## config.mk

```make
export PLATFORM = ihp-sg13g2
export DESIGN_NAME = adc_sequencer
export DESIGN_NICKNAME = d
export VERILOG_FILES = /design/src/rtl/adc_sequencer.sv
export SDC_FILE = /design/constraint.sdc
export NUM_CORES = 1
export LEC_CHECK = 0
export BUFFER_PORTS_ARGS = -buffer_cell sg13g2_buf_2
export CAP_MARGIN = 20
export CORE_ASPECT_RATIO = 1.1
export CORE_UTILIZATION = 45
export CTS_BUF_LIST = sg13g2_buf_8 sg13g2_buf_16
export CTS_CLUSTER_DIAMETER = 50
export DETAILED_ROUTE_END_ITERATION = 8
export GPL_TIMING_DRIVEN = 0
export PLACE_DENSITY_LB_ADDON = 0.12
export SLEW_MARGIN = 20
export SYNTH_ARGS = -nofsm -noshare
export SYNTH_HDL_FRONTEND = slang
export SYNTH_SLANG_ARGS = --single-unit
```

## constraint.sdc

```tcl
create_clock -name clock -period 3.1 [get_ports clock]
set_clock_uncertainty 0.15 [all_clocks]
set_input_delay 0.465 -clock clock [delete_from_list [all_inputs] [get_ports clock]]
set_output_delay 0.465 -clock clock [all_outputs]
set_load 0.05 [all_outputs]
```

## src/rtl/adc_sequencer.sv

```systemverilog
// Scan controller: walks an enabled-channel mask, runs one ADC conversion per channel and keeps
// the latest result per channel in a readable bank. ADC_SEQ_AVG_EN selects 4-sample averaging.
module adc_sequencer #(
  parameter int          NUM_CH      = 8,
  parameter int          SAMPLE_BITS = 10,
  parameter logic [15:0] INTERVAL    = 16'd1000,
  parameter logic [15:0] TIMEOUT     = 16'd8192,
  localparam int         CW          = $clog2(NUM_CH)
) (
  input  logic                   clock,
  input  logic                   resetn,
  input  logic                   run,
  input  logic [NUM_CH-1:0]      chan_mask,
  output logic                   conv_start,
  output logic [CW-1:0]          conv_chan,
  input  logic                   conv_done,
  input  logic [SAMPLE_BITS-1:0] conv_data,
  input  logic [CW-1:0]          rd_chan,
  output logic [SAMPLE_BITS-1:0] rd_data,
  output logic                   rd_valid,
  output logic                   scan_done,
  output logic                   err,
  input  logic                   clear_err
);

  // state  | meaning
  // IDLE   | waiting for run
  // WAIT   | interval between scans
  // SELECT | find lowest pending channel
  // ISSUE  | request a conversion
  // BUSY   | waiting for conv_done or timeout
  // STORE  | write result to the bank
  localparam logic [2:0] S_IDLE   = 3'd0;
  localparam logic [2:0] S_WAIT   = 3'd1;
  localparam logic [2:0] S_SELECT = 3'd2;
  localparam logic [2:0] S_ISSUE  = 3'd3;
  localparam logic [2:0] S_BUSY   = 3'd4;
  localparam logic [2:0] S_STORE  = 3'd5;

`ifdef ADC_SEQ_AVG_EN
  localparam int ACW = SAMPLE_BITS + 2;
  logic [1:0] avg_cnt;
`else
  localparam int ACW = SAMPLE_BITS;
`endif

  logic [2:0]             state;
  logic [NUM_CH-1:0]      snap;
  logic [CW-1:0]          ptr;
  logic [15:0]            cnt;
  logic [ACW-1:0]         acc;
  logic [SAMPLE_BITS-1:0] bank [NUM_CH];
  logic [NUM_CH-1:0]      valid;
  logic                   found;
  logic [CW-1:0]          next_ch;
  logic [SAMPLE_BITS-1:0] store_val;

  // Serviced channels are cleared from the snapshot, so the lowest set bit is at or above ptr.
  always_comb begin
    found   = 1'b0;
    next_ch = '0;
    for (int i = NUM_CH - 1; i >= 0; i--) begin
      if (snap[i]) begin
        found   = 1'b1;
        next_ch = CW'(i);
      end
    end
  end

`ifdef ADC_SEQ_AVG_EN
  assign store_val = acc[ACW-1:2];
`else
  assign store_val = acc;
`endif

  always_ff @(posedge clock) begin
    if (!resetn) begin
      state      <= S_IDLE;
      snap       <= '0;
      ptr        <= '0;
      cnt        <= '0;
      acc        <= '0;
      valid      <= '0;
      conv_start <= 1'b0;
      conv_chan  <= '0;
      scan_done  <= 1'b0;
      err        <= 1'b0;
      rd_data    <= '0;
      rd_valid   <= 1'b0;
      for (int i = 0; i < NUM_CH; i++) bank[i] <= '0;
`ifdef ADC_SEQ_AVG_EN
      avg_cnt    <= '0;
`endif
    end else begin
      conv_start <= 1'b0;
      scan_done  <= 1'b0;
      rd_data    <= bank[rd_chan];
      rd_valid   <= valid[rd_chan];
      if (clear_err) err <= 1'b0;

      case (state)
        S_IDLE: begin
          if (run) begin
            snap  <= chan_mask;
            ptr   <= '0;
            state <= S_SELECT;
          end
        end
        S_WAIT: begin
          if (!run) begin
            state <= S_IDLE;
          end else if (cnt == 16'd0) begin
            snap  <= chan_mask;
            ptr   <= '0;
            state <= S_SELECT;
          end else begin
            cnt <= cnt - 16'd1;
          end
        end
        S_SELECT: begin
          if (found && run) begin
            ptr   <= next_ch;
            state <= S_ISSUE;
          end else begin
            scan_done <= 1'b1;
            if (run) begin
              cnt   <= INTERVAL;
              state <= S_WAIT;
            end else begin
              state <= S_IDLE;
            end
          end
        end
        S_ISSUE: begin
          conv_start <= 1'b1;
          conv_chan  <= ptr;
          cnt        <= TIMEOUT - 16'd1;
          state      <= S_BUSY;
        end
        S_BUSY: begin
          if (conv_done) begin
`ifdef ADC_SEQ_AVG_EN
            acc <= acc + ACW'(conv_data);
            if (avg_cnt == 2'd3) begin
              state <= S_STORE;
            end else begin
              avg_cnt <= avg_cnt + 2'd1;
              state   <= S_ISSUE;
            end
`else
            acc   <= conv_data;
            state <= S_STORE;
`endif
          end else if (cnt == 16'd0) begin
            err        <= 1'b1;
            snap[ptr]  <= 1'b0;
            acc        <= '0;
`ifdef ADC_SEQ_AVG_EN
            avg_cnt    <= '0;
`endif
            state      <= S_SELECT;
          end else begin
            cnt <= cnt - 16'd1;
          end
        end
        S_STORE: begin
          bank[ptr]  <= store_val;
          valid[ptr] <= 1'b1;
          snap[ptr]  <= 1'b0;
          acc        <= '0;
`ifdef ADC_SEQ_AVG_EN
          avg_cnt    <= '0;
`endif
          state      <= S_SELECT;
        end
        default: state <= S_IDLE;
      endcase
    end
  end

endmodule
```

==> metrics list, run 1 <==
- Number of library cell types mapped by synthesis: 31
- The first routing iteration left 540 violations.
* Clock latency of the later-clocked register in the worst-skew pair: 0.37 ns
- Pins over their slew limit: 0
- For the pin with the worst max-slew slack, the measured transition is 0.4671 ns.
- Worst Hold Path Cells: 3
- Final setup margin: 0.9850 ns
* CP bufs+invs: 4
- The clock network accounts for 42.4% of the total power.
- The congestion estimate from routability-driven global placement came to 0.4936.
* Number of H-tree levels: 5
- The number of antenna violations at the first check in global routing came to 0.
- Number of I/O port buffers: 38
* CTS clock-pin slew for the worst setup and hold paths: 0.03 ns
- Pre-CTS worst setup slack: 0.9764 ns
* Timing-limited maximum frequency: 472.8 MHz
* GRT Overall Usage: 9.812%
- CTS tree: done
- The share of synthesized area in the top cell type comes to 53.51%.
* Unrepaired setup endpoints after global routing: false
- Cell area after synthesis: 13270 µm²
- Of all nets on the critical path, the largest fanout is 8.
- Once the floorplan was initialized, standard cells occupied 45.78% of the core.
- In the final layout, the share of cells above drive strength 1 is 8.869%.
- Data arrives at the worst endpoint at 2.19 ns.
* Post-DRT Antenna Nets: 0
- The first TritonRoute pass finished after 5 iterations.
- Counting buffers and inverters, the worst setup path is 9 cells deep.
* Leakage: 0.8515 µW
- Inserted Clock Buffers: 49
* Area occupied by multi-input gates: 5436 µm²
- Synthesis inferred 145 register bits.
- In this run the horizontal extent of the chip is 198.8 µm.
* Metal4 Wirelength: 1068 µm
- The repair_antennas step left the layout with diodes totalling 0.
- Failing checks: max-fanout violations
- At the worst endpoint, the required time is 3.18 ns.
- The worst setup path is launched from a flip-flop.
- In this run the mean area of a mapped cell was 16.61 µm².
* Ports: 43
* Sequential cell area: 7103 µm²
- During tapcell insertion the tool placed 0 well taps.
* Die footprint: 42760 µm²
- HPWL reported at the end of detailed placement: 23200 µm
* Seq/Total Area, Yosys: 53.51%
* Vias after detailed routing: 6448
- Portion of total power attributed to sequential cells: 49.8%
* Largest buffer count on any clock path: 3
- Synthesized instance count: 799
- Relative slew slack: 81.37%
* Share of total power consumed by net switching: 18.07%
- Number of placement rows: 47
- The root buffer cell chosen for the clock tree is sg13g2_buf_8.
- In the final design database the tool counted 1118 nets.
- For this run, design rule violations remaining after detail routing come to 0.
- In the synthesized netlist the dominant register cell turns out to be sg13g2_dfrbpq_1.
- Counting cells, the worst reg-to-reg path comes to 9.
- IR analysis of the VDD net gives a maximum drop of 8.769 mV.
- By count the netlist is led by sg13g2_nand2_1 (217), sg13g2_dfrbpq_1 (145), sg13g2_o21ai_1 (124), sg13g2_buf_1 (70), sg13g2_a21oi_1 (30).
- The final-report hold violation count is 0.
- Post-route minimum period: 2.115 ns
* Highest-delay cell along the critical path: sg13g2_o21ai_1
- Pwr/cell area: 314.9 nW/µm²
- CP cell instances: nor3_2 -> nand4_1 -> buf_4 -> buf_1 -> o21ai_1 -> a21oi_2 -> buf_8 -> buf_1 -> a221oi_1
- # Max-Cap Violations: 0
* Setup TNS Final: 0 ns
- Fin Hold WS: 0.1002 ns
- Number of buffers inserted by post-CTS setup repair: 0
* Peak per-stage delay on the critical path: 0.28 ns
- Vias per Instance: 5.835
* Number of global-route vias before repair: 6387
* CTS Hold Bufs: 0
- For this block, wires on Metal2 add up to 16790 µm.
* Number of endpoints failing setup at the final stage: 0
* Total length of routed Metal3 wires: 12710 µm
- Die height: 215.1 µm
- Number of gates resized after cts: 0
- Top cells by area, synth: sg13g2_dfrbpq_1 (54%), sg13g2_nand2_1 (12%), sg13g2_o21ai_1 (8.5%)
* Yosys top cell by area: sg13g2_dfrbpq_1
- The min-delay analysis places its worst path in the category in -> reg.
- Wire per inst: 27.69 µm
- Clock tree synthesis found a total of 145 sinks.
* Pins over their fanout limit: 1
* Most frequent cell on the critical path: sg13g2_buf_1
- Grouping stages by cell kind, the critical path spends the most delay in compound AO/OA/AOI/OAI gates.
- Reported net switching power: 949.2 µW
- For this run, the number of Yosys warnings is 1.
* Filler instances: 1598
* Area of the placeable core: 28990 µm²
- Status: finished with violations
* Area growth, synth to finish: 25.70%
* Power Internal: 4304 µW
- Wire length reported by the detailed router: 30590 µm
* Combinational share of power: 7.8%
- The first global-routing pass estimated 46020 µm of wire.
- Nature of the critical path endpoint: flip-flop
* Library cell with the highest instance count after synthesis: sg13g2_nand2_1
- The worst path uses 68.23% of the clock period.
- Classification of the worst setup path: reg -> reg
- Largest net degree at the start of global routing: 17
* Overflow after GRT: 0
[sequential cells by signal, indices dropped and copies added, names as in the netlist]
| name | cells |
|---|---|
| acc | 10 |
| bank | 80 |
| cnt | 16 |
| conv_chan | 3 |
| conv_start | 1 |
| err | 1 |
| ptr | 3 |
| rd_data | 10 |
| rd_valid | 1 |
| scan_done | 1 |
| snap | 8 |
| state | 3 |
| valid | 8 |
[layout by cell type, fill, tap and decap left out, types with 9 or more instances in the layout]
master           synthesis  layout
sg13g2_nand2_1         217     217
sg13g2_dfrbpq_1        145     145
sg13g2_tiehi             1     145
sg13g2_buf_1            70     130
sg13g2_o21ai_1         124     124
sg13g2_buf_2             3      41
sg13g2_inv_1            24      39
sg13g2_buf_8             2      35
sg13g2_a21oi_1          30      30
sg13g2_nor2_1           27      27
sg13g2_mux4_1           22      22
sg13g2_nor3_1           22      22
sg13g2_nand2b_1         17      17
sg13g2_buf_16            0      16
sg13g2_a21o_1           15      15
sg13g2_a22oi_1          14      14
sg13g2_and2_1           12      12
sg13g2_nor2b_1          10      10
sg13g2_nand3_1           9       9
[layout make-up]
cell class | instances | area share (%)
multi-input cells | 553 | 32.58
flip-flops and latches | 145 | 42.57
inverters | 24 | 0.7830
tie cells | 145 | 6.307
plain buffers | 76 | 3.578
repair buffers | 98 | 4.676
clock inverters | 15 | 0.4893
clock buffers | 49 | 9.015
[per-layer routing]
layer / vias up / track usage (%) / part of all wire (%)
Metal3: 166 / 14.58 / 42
Metal5: - / 0 / 0.078
Metal1: 3308 / - / -
Metal2: 2970 / 25.72 / 55
Metal4: 4 / 0.1883 / 3.5
[power by group through the flow]
stage	registers, µW	logic [µW]	clock network, µW
2_1_floorplan	2630	296	0
3_3_place_gp	2640	385	0
3_5_place_dp	2640	400	0
4_1_cts	2620	402	2240
5_1_grt	2620	448	2330
6_report	2620	408	2230
[worst reg2reg max path: stages (launching register included)]
cell and delay (ns):
sg13g2_dfrbpq_1 0.20, sg13g2_nor3_2 0.21, sg13g2_nand4_1 0.16, sg13g2_buf_4 0.11, sg13g2_buf_1 0.15, sg13g2_o21ai_1 0.28
sg13g2_a21oi_2 0.23, sg13g2_buf_8 0.13, sg13g2_buf_1 0.16, sg13g2_a221oi_1 0.17
[through the flow]
step	std cells	area [µm²]	util (%)	total power, µW
after floorplan	943	14320	-	2929
after global placement	981	14660	50.58	3023
after detailed placement	1041	15100	52.08	3039
after CTS	1105	16690	57.55	5264
after global routing	1105	16690	57.55	5404
final	1105	16690	57.55	5254
[cells by family after synthesis]
logic type             after synthesis  share of synthesized area (%)
AO/OA/AOI/OAI                      188                          13.65
other                                1                        0.05468
buffers and inverters              100                          5.481
multiplexers                        25                          6.725
flip-flops                         145                          53.51
AND/OR/NAND/NOR                    340                          20.57
[path summary, 6_finish.rpt]
kind	startpoint	slack (ns)	end
hold / removal	chan_mask[6]	0.10	snap[6]$_SDFFE_PN0P_
setup / recovery	cnt[0]$_SDFFE_PN0P_	0.99	cnt[13]$_SDFFE_PN0P_
hold reg to reg	cnt[15]$_SDFFE_PN0P_	0.14	cnt[15]$_SDFFE_PN0P_
setup reg to reg	cnt[0]$_SDFFE_PN0P_	0.99	cnt[13]$_SDFFE_PN0P_
Note: power is estimated with default switching activity, not from simulation.
==> run 2, diff against run 1 <==
==> constraint.sdc (replaced) <==
create_clock -name clock -period 2.1 [get_ports clock]
set_clock_uncertainty 0.15 [all_clocks]
set_input_delay 0.315 -clock clock [delete_from_list [all_inputs] [get_ports clock]]
set_output_delay 0.315 -clock clock [all_outputs]
set_load 0.05 [all_outputs]
==> metrics list, run 2 (synthesis results as in run 1) <==
- The floorplan die width came to 198.8 µm (unchanged).
- Pre-Repair DR Iteration Count: 5 (unchanged)
* Share of layout cells above drive strength 1: 8.696% (was 8.869%)
- The max-capacitance violation count is 0 (unchanged).
- The total negative slack for setup checks came to 0 ns (unchanged).
- The total wirelength of the detailed-routed design is 30740 µm (was 30590 µm).
- Number of placement rows: 47 (unchanged)
* Initial antenna violation count: 0 (unchanged)
- Number of antenna cells inserted: 0 (unchanged)
- The maximum number of pins on one net before global-route repair came to 17 (unchanged).
- The launching element type of the critical path was a flip-flop (unchanged).
- Max Fanout on Critical Path: 8 (unchanged)
- Fin crit share: 92.67% (was 68.23%)
* Area growth, synth to finish: 28.06% (was 25.70%)
* Commonest non-fill, non-tap cell in the layout: sg13g2_nand2_1 (unchanged)
- Number of endpoints failing setup at the final stage: 0 (unchanged)
* Wire length of the first global-routing pass: 46390 µm (was 46020 µm)
- The total DRC errors in the routed layout was 0 (unchanged).
- CP cell instances: buf_1 -> nor2b_1 -> buf_2 -> buf_1 -> nand4_1 -> buf_1 -> nor2_1 -> buf_1 -> buf_1 -> o21ai_1 (was nor3_2 -> nand4_1 -> buf_4 -> buf_1 -> o21ai_1 -> a21oi_2 -> buf_8 -> buf_1 -> a221oi_1).
* Inserted Clock Buffers: 49 (unchanged)
- Number of global-route vias before repair: 6462 (was 6387)
- Failing checks: max-fanout violations (unchanged)
- Classification of the worst setup path: reg -> reg (unchanged)
- The routed wirelength normalized by instance count came to 27.28 µm (was 27.69 µm).
- Vias after detailed routing: 6521 (was 6448)
- Pwr/cell area: 458.1 nW/µm² (was 314.9 nW/µm²)
- The maximum vdd drop is 12.89 mV (was 8.769 mV).
* Gpl congestion: 0.4936 (unchanged)
- The total half-perimeter wirelength after legalization and detailed placement came to 23200 µm (unchanged).
* Timing-limited maximum frequency: 513.9 MHz (was 472.8 MHz)
- Biggest regs: bank: 80 flops, cnt: 16 flops (unchanged)
* Leakage: 0.8394 µW (was 0.8515 µW)
* Worst Hold Path Cells: 3 (unchanged)
- Unrepaired setup endpoints after global routing: false (unchanged)
- Post-DRT Antenna Nets: 0 (unchanged)
- Ports: 43 (unchanged)
- The routed length on Metal4 is 1294 µm (was 1068 µm).
- The H-tree depth is 5 (unchanged).
* Pins over their slew limit: 0 (unchanged)
- Fin Hold WS: 0.003572 ns (was 0.1002 ns)
* GRT Overall Usage: 9.872% (was 9.812%)
- Most used cells in the layout excluding fill and tap cells: sg13g2_nand2_1 (217), sg13g2_dfrbpq_1 (145), sg13g2_tiehi (145) (unchanged)
- Number of hold-slack violations in the final timing report: 0 (unchanged)
* Most frequent cell on the critical path: sg13g2_buf_1 (unchanged)
- Tapcells inserted: 0 (unchanged)
- The number of buffers between clock root and the deepest sink came to 3 (unchanged).
- Data arrival at the endpoint of the critical path: 2.03 ns (was 2.19 ns)
* Final layout net count: 1140 (was 1118)
- Overflow after GRT: 0 (unchanged)
* Number of I/O port buffers: 38 (unchanged)
- Iter 0 DRT Violations: 468 (was 540)
* Pin slew with the least headroom to its limit: 0.4727 ns (was 0.4671 ns)
- Sinks on the clock net: 145 (unchanged)
- Clock latency of the later-clocked register in the worst-skew pair: 0.37 ns (about the same)
- The library cell contributing the largest single delay on the critical path is sg13g2_buf_1 (was sg13g2_o21ai_1).
- Total length of routed Metal3 wires: 12740 µm (was 12710 µm)
- Register with the most flip-flops: bank (unchanged)
* Clock Tree Root: sg13g2_buf_8 (unchanged)
- The post-layout minimum cycle time came to 1.946 ns (was 2.115 ns).
* Worst hold path class: in -> reg (unchanged)
* Starting utilization of the core area: 45.78% (unchanged)
- Status: finished with violations (unchanged)
- Nature of the critical path endpoint: flip-flop (unchanged)
- Relative slew slack: 81.15% (was 81.37%)
- The die area came to 42760 µm² (unchanged).
- The stage delay of the slowest cell on the critical path came to 0.28 ns (about the same).
* CTS clock-pin slew for the worst setup and hold paths: 0.03 ns (about the same)
* Worst-case reg-to-reg path depth: 10 (was 9)
- Number of gates resized after cts: 0 (unchanged)
- The length of routed wiring on Metal2 came to 16690 µm (was 16790 µm).
* Die height: 215.1 µm (unchanged)
- CTS tree: done (unchanged)
- Vias per Instance: 5.786 (was 5.835)
- The endpoint required time on the critical path was 2.19 ns (was 3.18 ns).
* Area of the placeable core: 28990 µm² (unchanged)
- The number of max-fanout violations in the final report was 1 (unchanged).
- The number of flip-flops in the largest register is 80 (unchanged).
==> run 2: path summary, 6_finish.rpt <==
path	startpoint	to	slack, ns
setup / recovery	state[1]$_SDFFE_PN0P_	bank[6][5]$_SDFFCE_PN0P_	0.15
setup reg to reg	state[1]$_SDFFE_PN0P_	bank[6][5]$_SDFFCE_PN0P_	0.15
hold reg to reg	cnt[15]$_SDFFE_PN0P_	cnt[15]$_SDFFE_PN0P_	0.14
hold / removal	conv_data[2]	acc[2]$_SDFFE_PN0P_	0.004
==> run 2: final cells by class <==
class                           count  area, µm²
Fill cell                        1571      12000
Multi-Input combinational cell    553       5436
Buffer                             76      596.9
Tie cell                          145       1052
Sequential cell                   145       7103
Timing Repair Buffer              120       1094
Clock buffer                       49       1504
Clock inverter                     15      81.65
Inverter                           24      130.6
==> run 2: timing repair <==
action | in CTS | in global routing
gates cloned | 0 | 0
setup buffers | 1 | 4
hold buffers | 17 | 0
hold endpoints to repair | 17 | 0
pin swaps | 1 | 2
endpoints found under the setup margin | 2 | 3
==> run 2: worst max-delay path: cells and delay by family (launching register included) <==
| family | cells | cell delay, ns |
|---|---|---|
| buf+inv | 6 | 0.98 |
| compound gates | 1 | 0.13 |
| simple gates | 3 | 0.37 |
| flops | 1 | 0.17 |
==> run 2: report_power, final <==
part	total (µW)	switching (µW)	internal [µW]
sequential	3860	37.3	3830
clock	3290	1010	2280
combinational	631	360	271
==> run 2: metal layers <==
metal	up-vias	part of all wire, %	track usage (%)
Metal1	3351	-	-
Metal2	2970	54	25.97
Metal3	196	41	14.59
Metal4	4	4.2	0.1988
Metal5	-	0.039	0
==> run 2: metrics by stage <==
step	utilization, %	setup WS (ns)	std cells	cell area, µm²	total power, µW
3_3_place_gp	50.58	0.2797	981	14660	4463
4_1_cts	58.53	0.1151	1123	16970	7790
2_1_floorplan	-	0.6255	943	14320	4324
6_report	58.63	0.1539	1127	17000	7788
5_1_grt	58.63	0.006833	1127	17000	8005
3_5_place_dp	52.08	-0.02356	1041	15100	4486
==> run 3, diff against run 2 <==
--- a/config.mk
+++ b/config.mk
@@ -7,7 +7,7 @@
 export LEC_CHECK = 0
 export BUFFER_PORTS_ARGS = -buffer_cell sg13g2_buf_2
 export CAP_MARGIN = 20
-export CORE_ASPECT_RATIO = 1.1
+export CORE_ASPECT_RATIO = 2
 export CORE_UTILIZATION = 45
 export CTS_BUF_LIST = sg13g2_buf_8 sg13g2_buf_16
 export CTS_CLUSTER_DIAMETER = 50
==> metrics list, run 3 (synthesis results as in run 1) <==
- The launching element type of the critical path is a flip-flop (unchanged).
- The residual antenna-violating net count after detailed routing came to 0 (unchanged).
- Wire length reported by the detailed router: 32710 µm (was 30740 µm)
* Most used cells in the layout excluding fill and tap cells: sg13g2_nand2_1 (217), sg13g2_dfrbpq_1 (145), sg13g2_tiehi (145) (unchanged)
- The classification of the worst-slack hold path was in -> reg (unchanged).
- The die area came to 43470 µm² (was 42760 µm²).
- HPWL reported at the end of detailed placement: 25330 µm (was 23200 µm)
- Die height: 277.9 µm (was 215.1 µm)
- Number of global-route vias before repair: 6401 (was 6462)
- Pins over their fanout limit: 1 (unchanged)
- The maximum number of pins on one net before global-route repair is 17 (unchanged).
- The static leakage was 0.8302 µW (was 0.8394 µW).
- The first element of the critical path was cnt[0]$_SDFFE_PN0P_ (was state[1]$_SDFFE_PN0P_).
- The DRC violation total after the first TritonRoute iteration is 490 (was 468).
* GRT Overall Usage: 10.32% (was 9.872%)
* Data arrival at the endpoint of the critical path: 2.08 ns (was 2.03 ns)
- Wire length of the first global-routing pass: 48240 µm (was 46390 µm)
* Tapcells inserted: 0 (unchanged)
* Final layout net count: 1137 (was 1140)
- The fraction of the cycle the final worst path needs is 94.03% (was 92.67%).
* Pins over their slew limit: 0 (unchanged)
* Overflow after GRT: 0 (unchanged)
- The normalized max-slew margin is 81.55% (was 81.15%).
* Worst Hold Path Cells: 3 (unchanged)
- Clock latency of the later-clocked register in the worst-skew pair: 0.38 ns (was 0.37 ns)
- Number of I/O port buffers: 38 (unchanged)
* Area growth, synth to finish: 27.93% (was 28.06%)
- Nature of the critical path endpoint: flip-flop (unchanged)
* Share of layout cells above drive strength 1: 8.897% (was 8.696%)
* Pin slew with the least headroom to its limit: 0.4626 ns (was 0.4727 ns)
- Gpl congestion: 0.4833 (was 0.4936)
- The startpoint of the worst register-to-register path is cnt[0]$_SDFFE_PN0P_ (was state[1]$_SDFFE_PN0P_).
* Worst r2r dst: cnt[15]$_SDFFE_PN0P_ (was bank[6][5]$_SDFFCE_PN0P_)
* Number of placement rows: 63 (was 47)
- The max-capacitance violation count was 0 (unchanged).
- Clock Tree Root: sg13g2_buf_8 (unchanged)
* Pwr Total: 7793 µW (was 7788 µW)
* Biggest regs: bank: 80 flops, cnt: 16 flops (unchanged)
- The power per cell area is 458.9 nW/µm² (was 458.1 nW/µm²).
- The type of the setup path with the least slack is reg -> reg (unchanged).
- CTS tree: done (unchanged)
- The flop-to-flop setup slack is 0.13 ns (was 0.15 ns).
- The number of detailed-route iterations in the first pass came to 4 (was 5).
- The final-report hold violation count is 0 (unchanged).
- Wire per inst: 29.10 µm (was 27.28 µm)
- The post-layout minimum cycle time is 1.975 ns (was 1.946 ns).
* Worst-case reg-to-reg path depth: 10 (unchanged)
* Number of H-tree levels: 5 (unchanged)
- The maximum fanout count along the critical path is 8 (unchanged).
* Floorplan die width: 156.4 µm (was 198.8 µm)
- The clock slew seen by the registers of the worst setup and hold paths is 0.03 ns (about the same).
- Status: finished with violations (unchanged).
- Sinks on the clock net: 145 (unchanged)
- Required time worst endpoint: 2.20 ns (was 2.19 ns)
- The number of buffers created by CTS is 49 (unchanged).
- Failing checks: max-fanout violations (unchanged)
* Post-route core utilization: 58.95% (was 58.63%)
- Number of design rule violations left after detail routing: 0 (unchanged)
- The initial cell density of the core came to 46.08% (was 45.78%).
- The most frequent standard cell in the layout excluding fill and tap cells is sg13g2_nand2_1 (unchanged).
* Worst Hold Path EP: acc[0]$_SDFFE_PN0P_ (was acc[2]$_SDFFE_PN0P_)
- Area of the placeable core: 28810 µm² (was 28990 µm²)
- Initial antenna violation count: 0 (unchanged)
- Flip-flop count of the largest register after layout: 80 (unchanged)
* Register with the most flip-flops: bank (unchanged)
- The final cell count without fillers is 1124 (was 1127).
- Vias after detailed routing: 6779 (was 6521)
- The number of placed I/O pins came to 43 (unchanged).
* Number of cells after detailed placement: 1041 (unchanged)
* Number of endpoints failing setup at the final stage: 0 (unchanged)
* Vias per Instance: 6.031 (was 5.786)
- The start point of the worst hold path is conv_data[0] (was conv_data[2]).
- Timing-limited maximum frequency: 506.4 MHz (was 513.9 MHz)
- Peak ir drop on the vdd network: 8.601 mV (was 12.89 mV)
* Largest buffer count on any clock path: 3 (unchanged)
- The number of diodes was 0 (unchanged).
==> run 3: cell types whose count changed in the layout (fill, tap and decap cells not counted), sizes merged <==
cell	delta
buf	-3
==> run 3: through the flow <==
step	setup TNS [ns]	instance area, µm²	setup slack, ns	hold slack (ns)
after floorplan	0	14320	0.6255	0.1193
after global placement	0	14660	0.2319	0.1312
after global routing	-0.0005840	16980	-0.0005840	0.006731
final	0	16980	0.1253	0.02246
after detailed placement	0	15100	0.008294	0.1368
after CTS	0	16960	0.0002900	0.01426
==> run 3: how the worst max path moves through the flow <==
stage	to	slack (ns)	cells past startpoint
3_5_place_dp	cnt[13]$_SDFFE_PN0P_	0.008	9
2_1_floorplan	cnt[15]$_SDFFE_PN0P_	0.63	8
5_1_grt	cnt[15]$_SDFFE_PN0P_	-0.0006	10
6_report	cnt[15]$_SDFFE_PN0P_	0.13	10
3_3_place_gp	rd_data[2]$_SDFF_PN0_	0.23	5
4_1_cts	cnt[13]$_SDFFE_PN0P_	0.0003	9
==> run 3: final cells by class <==
type,count,area [µm²]
Buffer,76,596.9
Clock buffer,49,1504
Clock inverter,15,81.65
Inverter,24,130.6
Timing Repair Buffer,117,1076
Fill cell,1550,11820
Tie cell,145,1052
Sequential cell,145,7103
Multi-Input combinational cell,553,5436
==> run 3: worst max-delay path, stage by stage, from the launching register on <==
cell             delay, ns
sg13g2_dfrbpq_1       0.21
sg13g2_nor3_2         0.22
sg13g2_nand4_1        0.17
sg13g2_buf_4          0.12
sg13g2_buf_1          0.16
sg13g2_o21ai_1        0.21
sg13g2_a21oi_2        0.14
sg13g2_buf_8          0.11
sg13g2_buf_1          0.17
sg13g2_o21ai_1        0.07
sg13g2_and3_1         0.14
==> run 3: timing repair <==
action / CTS / global route
setup buffers: 0 / 2
pin swaps: 1 / 2
setup endpoints to repair: 1 / 17
gates cloned: 0 / 0
hold endpoints to repair: 17 / 0
gates resized for setup: 0 / 2
hold buffers: 17 / 0
==> run 3: routing by layer <==
layer	GRT usage [%]	wire [µm]
Metal4	2.061	3301
Metal2	28.69	18290
Metal5	0	3
Metal3	12.38	11110
==> run 3: power by group <==
| part | switching, µW | internal, µW | total (µW) |
|---|---|---|---|
| registers | 37.6 | 3830 | 3860 |
| logic | 376 | 266 | 642 |
| clock network | 1010 | 2280 | 3290 |
| total | 1420 | 6370 | 7790 |
